===== src/rtl/branch_update_pkg.sv =====
// branch_update_pkg: shared address width, counter constants and prediction-queue entry type
package branch_update_pkg;
    localparam int ADDR_WIDTH = 16;
    localparam logic [1:0] CNT_INIT = 2'b01;
    localparam logic [1:0] CNT_MAX = 2'b11;
    typedef struct packed {
        logic [ADDR_WIDTH-1:0] pc;
        logic [ADDR_WIDTH-1:0] target;
        logic taken;
    } pred_entry_t;
    function automatic logic [1:0] cnt_next(input logic [1:0] c, input logic taken);
        return taken ? (c == CNT_MAX ? CNT_MAX : c + 2'd1) : (c == 2'd0 ? 2'd0 : c - 2'd1);
    endfunction
endpackage


===== src/rtl/pred_fifo.sv =====
// pred_fifo: in-order queue of outstanding branch predictions; clear empties it and drops any push
module pred_fifo
    import branch_update_pkg::*;
#(
    parameter int DEPTH = 4,
    localparam int AW = $clog2(DEPTH)
) (
    input  logic        clk,
    input  logic        reset,
    input  logic        push,
    input  logic        pop,
    input  logic        clear,
    input  pred_entry_t din,
    output pred_entry_t dout,
    output logic        full,
    output logic        empty
);
    pred_entry_t mem [DEPTH];
    logic [AW-1:0] rd_ptr, wr_ptr;
    logic [AW:0] count;
    logic do_push, do_pop;
    assign full = count == (AW+1)'(DEPTH);
    assign empty = count == '0;
    assign do_push = push && !full;
    assign do_pop = pop && !empty;
    assign dout = mem[rd_ptr];
    always_ff @(posedge clk or negedge reset)
        if (!reset) begin
            count <= '0;
            rd_ptr <= '0;
            wr_ptr <= '0;
            for (int i = 0; i < DEPTH; i++) mem[i] <= '0;
        end else if (clear) begin
            count <= '0;
            rd_ptr <= '0;
            wr_ptr <= '0;
        end else begin
            if (do_push) mem[wr_ptr] <= din;
            if (do_push) wr_ptr <= wr_ptr + AW'(1);
            if (do_pop) rd_ptr <= rd_ptr + AW'(1);
            count <= count + (AW+1)'(do_push) - (AW+1)'(do_pop);
        end
endmodule


===== src/rtl/branch_update.sv =====
// branch_update: resolves queued predictions against execute results, trains 2-bit counters,
// and emits target-buffer updates and mispredict flushes one cycle after each pop
module branch_update
    import branch_update_pkg::*;
#(
    parameter int DEPTH = 4,
    parameter int CNT_ENTRIES = 8
) (
    input  logic                  clk,
    input  logic                  reset,
    input  logic                  pred_push,
    input  logic [ADDR_WIDTH-1:0] pred_pc,
    input  logic [ADDR_WIDTH-1:0] pred_target,
    input  logic                  pred_taken,
    output logic                  pred_ready,
    input  logic                  res_valid,
    input  logic                  res_taken,
    input  logic [ADDR_WIDTH-1:0] res_target,
    output logic                  btb_write,
    output logic [ADDR_WIDTH-1:0] btb_key,
    output logic [ADDR_WIDTH-1:0] btb_val,
    output logic                  btb_hit,
    output logic                  flush,
    output logic [ADDR_WIDTH-1:0] redirect,
    output logic                  err
);
    localparam int IW = $clog2(CNT_ENTRIES);
    pred_entry_t din, head;
    logic full, empty, pop, mispredict, upd_write;
    logic [IW-1:0] idx;
    logic [1:0] cnt [CNT_ENTRIES];
    logic [1:0] cnt_upd;
    assign din = '{pc: pred_pc, target: pred_target, taken: pred_taken};
    assign pred_ready = !full;
    assign pop = res_valid && !empty;
    assign mispredict = (res_taken != head.taken) || (res_taken && res_target != head.target);
    assign upd_write = res_taken || head.taken;
    assign idx = head.pc[IW-1:0];
    assign cnt_upd = cnt_next(cnt[idx], res_taken);
    pred_fifo #(.DEPTH(DEPTH)) u_fifo (
        .clk(clk),
        .reset(reset),
        .push(pred_push),
        .pop(res_valid),
        .clear(pop && mispredict),
        .din(din),
        .dout(head),
        .full(full),
        .empty(empty)
    );
    always_ff @(posedge clk or negedge reset)
        if (!reset) begin
            for (int i = 0; i < CNT_ENTRIES; i++) cnt[i] <= CNT_INIT;
            btb_write <= 1'b0;
            btb_key <= '0;
            btb_val <= '0;
            btb_hit <= 1'b0;
            flush <= 1'b0;
            redirect <= '0;
            err <= 1'b0;
        end else begin
            btb_write <= pop && upd_write;
            flush <= pop && mispredict;
            err <= err || (res_valid && empty);
            if (pop) cnt[idx] <= cnt_upd;
            if (pop && upd_write) begin
                btb_key <= head.pc;
                btb_val <= res_taken ? res_target : head.target;
                btb_hit <= cnt_upd[1];
            end
            if (pop && mispredict) redirect <= res_taken ? res_target : head.pc + 1'b1;
        end
endmodule


===== config.mk =====
export PLATFORM = ihp-sg13g2
export DESIGN_NAME = branch_update
export DESIGN_NICKNAME = d
export VERILOG_FILES = /design/src/rtl/branch_update_pkg.sv /design/src/rtl/pred_fifo.sv /design/src/rtl/branch_update.sv
export SDC_FILE = /design/constraint.sdc
export NUM_CORES = 1
export LEC_CHECK = 0
export BUFFER_PORTS_ARGS = -buffer_cell sg13g2_buf_4
export CAP_MARGIN = 20
export CORE_ASPECT_RATIO = 2
export CORE_MARGIN = 25
export CORE_UTILIZATION = 38
export DETAILED_ROUTE_END_ITERATION = 8
export GPL_TIMING_DRIVEN = 0
export PLACE_DENSITY = 0.66
export SLEW_MARGIN = 0
export SYNTH_ARGS = -nofsm -noshare
export SYNTH_HDL_FRONTEND = slang
export SYNTH_SLANG_ARGS = --single-unit

===== constraint.sdc =====
create_clock -name clk -period 1.8 [get_ports clk]
set_clock_uncertainty 0.2 [all_clocks]
set_input_delay 0.36 -clock clk [delete_from_list [all_inputs] [get_ports clk]]
set_output_delay 0.36 -clock clk [all_outputs]
set_load 0.005 [all_outputs]

==> run summary <==
final routed wire length divided by cell count - 40.33 µm
Slew Viols, Final - 0
vias in the first global route - 7,046
Total Routing Usage GR - 0.07359
pins over their fanout limit - 0
Site Rows - 81
CTS clock-pin slew for the worst setup and hold paths - 0.03 ns
post-layout utilization of the core - 0.5237
VDD IR-drop max - 6.939 mV
sinks on the clock net - 207
root buffer selected by CTS - sg13g2_buf_16
crit path launch type - register
placeable core region - 47,180 µm²
Hold Crit Class - register to register
most frequently used flop master after synthesis - sg13g2_dfrbpq_1
GR Metal3 Demand/Resource - 0.09985
critical path type - register to register
busiest layer in global routing - Metal2
largest net degree at the start of global routing - 9
Metal4 routed WL - 2.165 mm
Overall Power - 23.82 mW
total routed wire length on the Metal2 layer - 22.78 mm
result of the run - complete, but fails checks
clock network latency to the later pin of the worst-skew pair - 0.25 ns
CTS Buffer Depth - 3
placer's final routability congestion estimate - 0.5201
endpoint kind of the worst setup timing path - register
required time of the critical path - 1.72 ns
number of cells on the worst hold path - 1
Metal2 Use GR - 0.1985
Metal3 wire len - 16.40 mm
clock tree from TritonCTS - done
Die Span Y - 359.1 µm
main area contributors after synthesis - sg13g2_dfrbpq_1 56%, sg13g2_mux2_1 20%, sg13g2_mux4_1 6.9%
Maximum Capacitance Violations - 0
crit path from - u_fifo.rd_ptr[0]$_DFFE_PN0P_
Layout area overhead - 36.07%
die outline width - 204.6 µm
relative slew slack - 0.8832
iteration-0 DRC count of the detailed router - 482
R2R depth - 14
# diodes - 0
Critical Path Fanout Max - 8
per-cell via count in the routed design - 6.666
share of the cycle needed by the critical path after routing - 1.284
Filler Cells Inserted - 2,362
sum of net half-perimeters after detailed placement - 31.37 mm
number of port buffers - 105
full die area - 73,470 µm²
clock period minus worst slack - 2.312 ns
FF/Latch Area - 10,140 µm²
Worst Setup Slack, final - -0.5119 ns
data arrival time of the critical path - 2.24 ns
final routed wirelength across all metal layers - 41.34 mm
Ys Warns - 1
total CTS buffers - 31
post-synthesis instance total - 722
post-synthesis sequential element count - 207
RSZ-0062 raised after global routing - true
R2R Path Start - u_fifo.rd_ptr[0]$_DFFE_PN0P_
worst-case register-to-register setup slack - -0.51 ns
endpoint of the worst-slack reg-to-reg timing path - u_fifo.mem[101]$_DFFE_PN0P_
failing checks - negative setup slack
FMAX - 0.4325 GHz
total area of multi-input combinational cells - 7156 µm²
setup-violating endpoint count in the final report - 205
number of hold-slack violations in the final timing report - 0
global route overflow - 0
post-synthesis average cell area - 25.15 µm²
count of vias placed by the detailed router - 6,833
top-level I/O count - 107
Metal4 global-route usage - 0.008058
# placed instances - 901
area share of the largest cell type after synthesis - 0.5585
initial cell density of the core - 0.3849
antenna viol nets, final - 0
wire length of the first global-routing pass - 58.87 mm
Final Non-Filler Cells - 1,025
count of cell types in the netlist - 31
leakage power - 1684 nW
layout cell share with drive strength beyond 1 - 0.2888
net count after synthesis - 776
H-tree depth - 2
register area share after synthesis - 0.5585
netlist area before placement - 18,160 µm²
DR pass1 iterations - 4
final hold slack - 0.08898 ns
# nets final - 1,078
Tapcell Cnt - 0
number of antenna violations at the first check in global routing - 0
Critical Path Sink - u_fifo.mem[101]$_DFFE_PN0P_
detailed-route DRC error count - 0
pre-CTS WS - -1.759 ns
power per unit of standard cell area - 964.2 nW/µm²
top cell type by total area after synthesis - sg13g2_dfrbpq_1
transition time at the pin with the least slew margin - 0.2928 ns
synth_stat cells (2+ instances only):
cell type / instances
sg13g2_mux4_1: 33
sg13g2_inv_1: 11
sg13g2_a21oi_1: 33
sg13g2_xnor2_1: 26
sg13g2_buf_1: 24
sg13g2_nand2_1: 31
sg13g2_dfrbpq_1: 207
sg13g2_nand4_1: 6
sg13g2_nor2_1: 37
sg13g2_o21ai_1: 25
sg13g2_and4_1: 4
sg13g2_nor2b_1: 4
sg13g2_buf_2: 7
sg13g2_a21oi_2: 4
sg13g2_nor3_1: 4
sg13g2_nand2b_1: 8
sg13g2_a21o_1: 2
sg13g2_buf_16: 10
sg13g2_or2_1: 2
sg13g2_nand3_1: 4
sg13g2_buf_8: 9
sg13g2_nor4_2: 2
sg13g2_buf_4: 2
sg13g2_and2_1: 13
sg13g2_mux2_1: 198
sg13g2_a22oi_1: 3
sg13g2_xor2_1: 9
cell usage in the layout (no fill, tap or decap), drive strengths merged:
| cell | count |
|---|---|
| xnor2 | 26 |
| and2 | 13 |
| nand3b | 1 |
| dfrbpq | 207 |
| o21ai | 25 |
| nand2b | 8 |
| or2 | 2 |
| a21o | 2 |
| inv | 13 |
| a22oi | 3 |
| nand4 | 6 |
| nor4 | 2 |
| and3 | 1 |
| nand2 | 32 |
| nor2 | 37 |
| mux2 | 198 |
| and4 | 4 |
| nor3 | 4 |
| nand3 | 4 |
| xor2 | 9 |
| a21oi | 37 |
| nor2b | 4 |
| mux4 | 33 |
| buf | 354 |
power by group:
part           internal, mW  total [mW]  switching, mW
Combinational          6.03        9.61           3.59
Sequential             9.37        10.2          0.796
Clock                  2.67        4.04           1.37
Total                  18.1        23.8           5.76
timing repair:
| item | in CTS | in global routing |
|---|---|---|
| resized for setup | 168 | 90 |
| pin swaps | 14 | 18 |
| setup buffers | 61 | 41 |
| gates cloned | 0 | 0 |
| hold buffers | 0 | 0 |
| setup endpoints to repair | 206 | 205 |
registers in the layout, summed over array words and instances (netlist names):
signal,count
btb_hit,1
btb_key,16
btb_val,16
btb_write,1
cnt,16
err,1
flush,1
redirect,16
u_fifo.count,3
u_fifo.mem,132
u_fifo.rd_ptr,2
u_fifo.wr_ptr,2
worst min path at each step:
stage,start,endpoint
2_1_floorplan,err$_DFF_PN0_,err$_DFF_PN0_
3_3_place_gp,err$_DFF_PN0_,err$_DFF_PN0_
3_5_place_dp,err$_DFF_PN0_,err$_DFF_PN0_
4_1_cts,pred_pc[1],u_fifo.mem[18]$_DFFE_PN0P_
5_1_grt,res_valid,err$_DFF_PN0_
6_report,err$_DFF_PN0_,err$_DFF_PN0_
critical path: stages, from the launching register on:
cell and delay, ns:
sg13g2_dfrbpq_1 0.19, sg13g2_buf_8 0.09, sg13g2_buf_16 0.07, sg13g2_buf_2 0.11, sg13g2_mux4_1 0.29, sg13g2_xnor2_1 0.17, sg13g2_nand2_1 0.11, sg13g2_nor4_2 0.16
sg13g2_buf_1 0.11, sg13g2_and4_1 0.14, sg13g2_o21ai_1 0.11, sg13g2_buf_8 0.13, sg13g2_buf_16 0.08, sg13g2_buf_16 0.08, sg13g2_mux2_1 0.14
per-layer routing:
layer,part of all wire,vias up
Metal1,-,3395
Metal2,0.55,3257
Metal3,0.40,181
Metal4,0.052,0
Metal5,0,-
layout make-up:
class	count	share of cell area
inverter	12	0.002864
multi-input combinational	451	0.2896
clock buffer	33	0.06058
clock inverter	1	0.0002203
sequential	207	0.4104
timing repair buffer	272	0.1843
buffer	49	0.05199
cell families after synthesis:
| kind of cell | share of synthesized area |
|---|---|
| mux | 0.2671 |
| flops | 0.5585 |
| simple gates | 0.05586 |
| compound gates | 0.03537 |
| buf+inv | 0.05526 |
| xor+xnor | 0.02798 |
per-stage QoR:
step	setup TNS, ns	cell area [µm²]
after global placement	-149.12	19790
after CTS	-77.79	23760
after detailed placement	-302.24	20330
final	-85.34	24710
after floorplan	-18.95	18270
after global routing	-103.12	24710
Note: power is estimated with default switching activity, not from simulation.
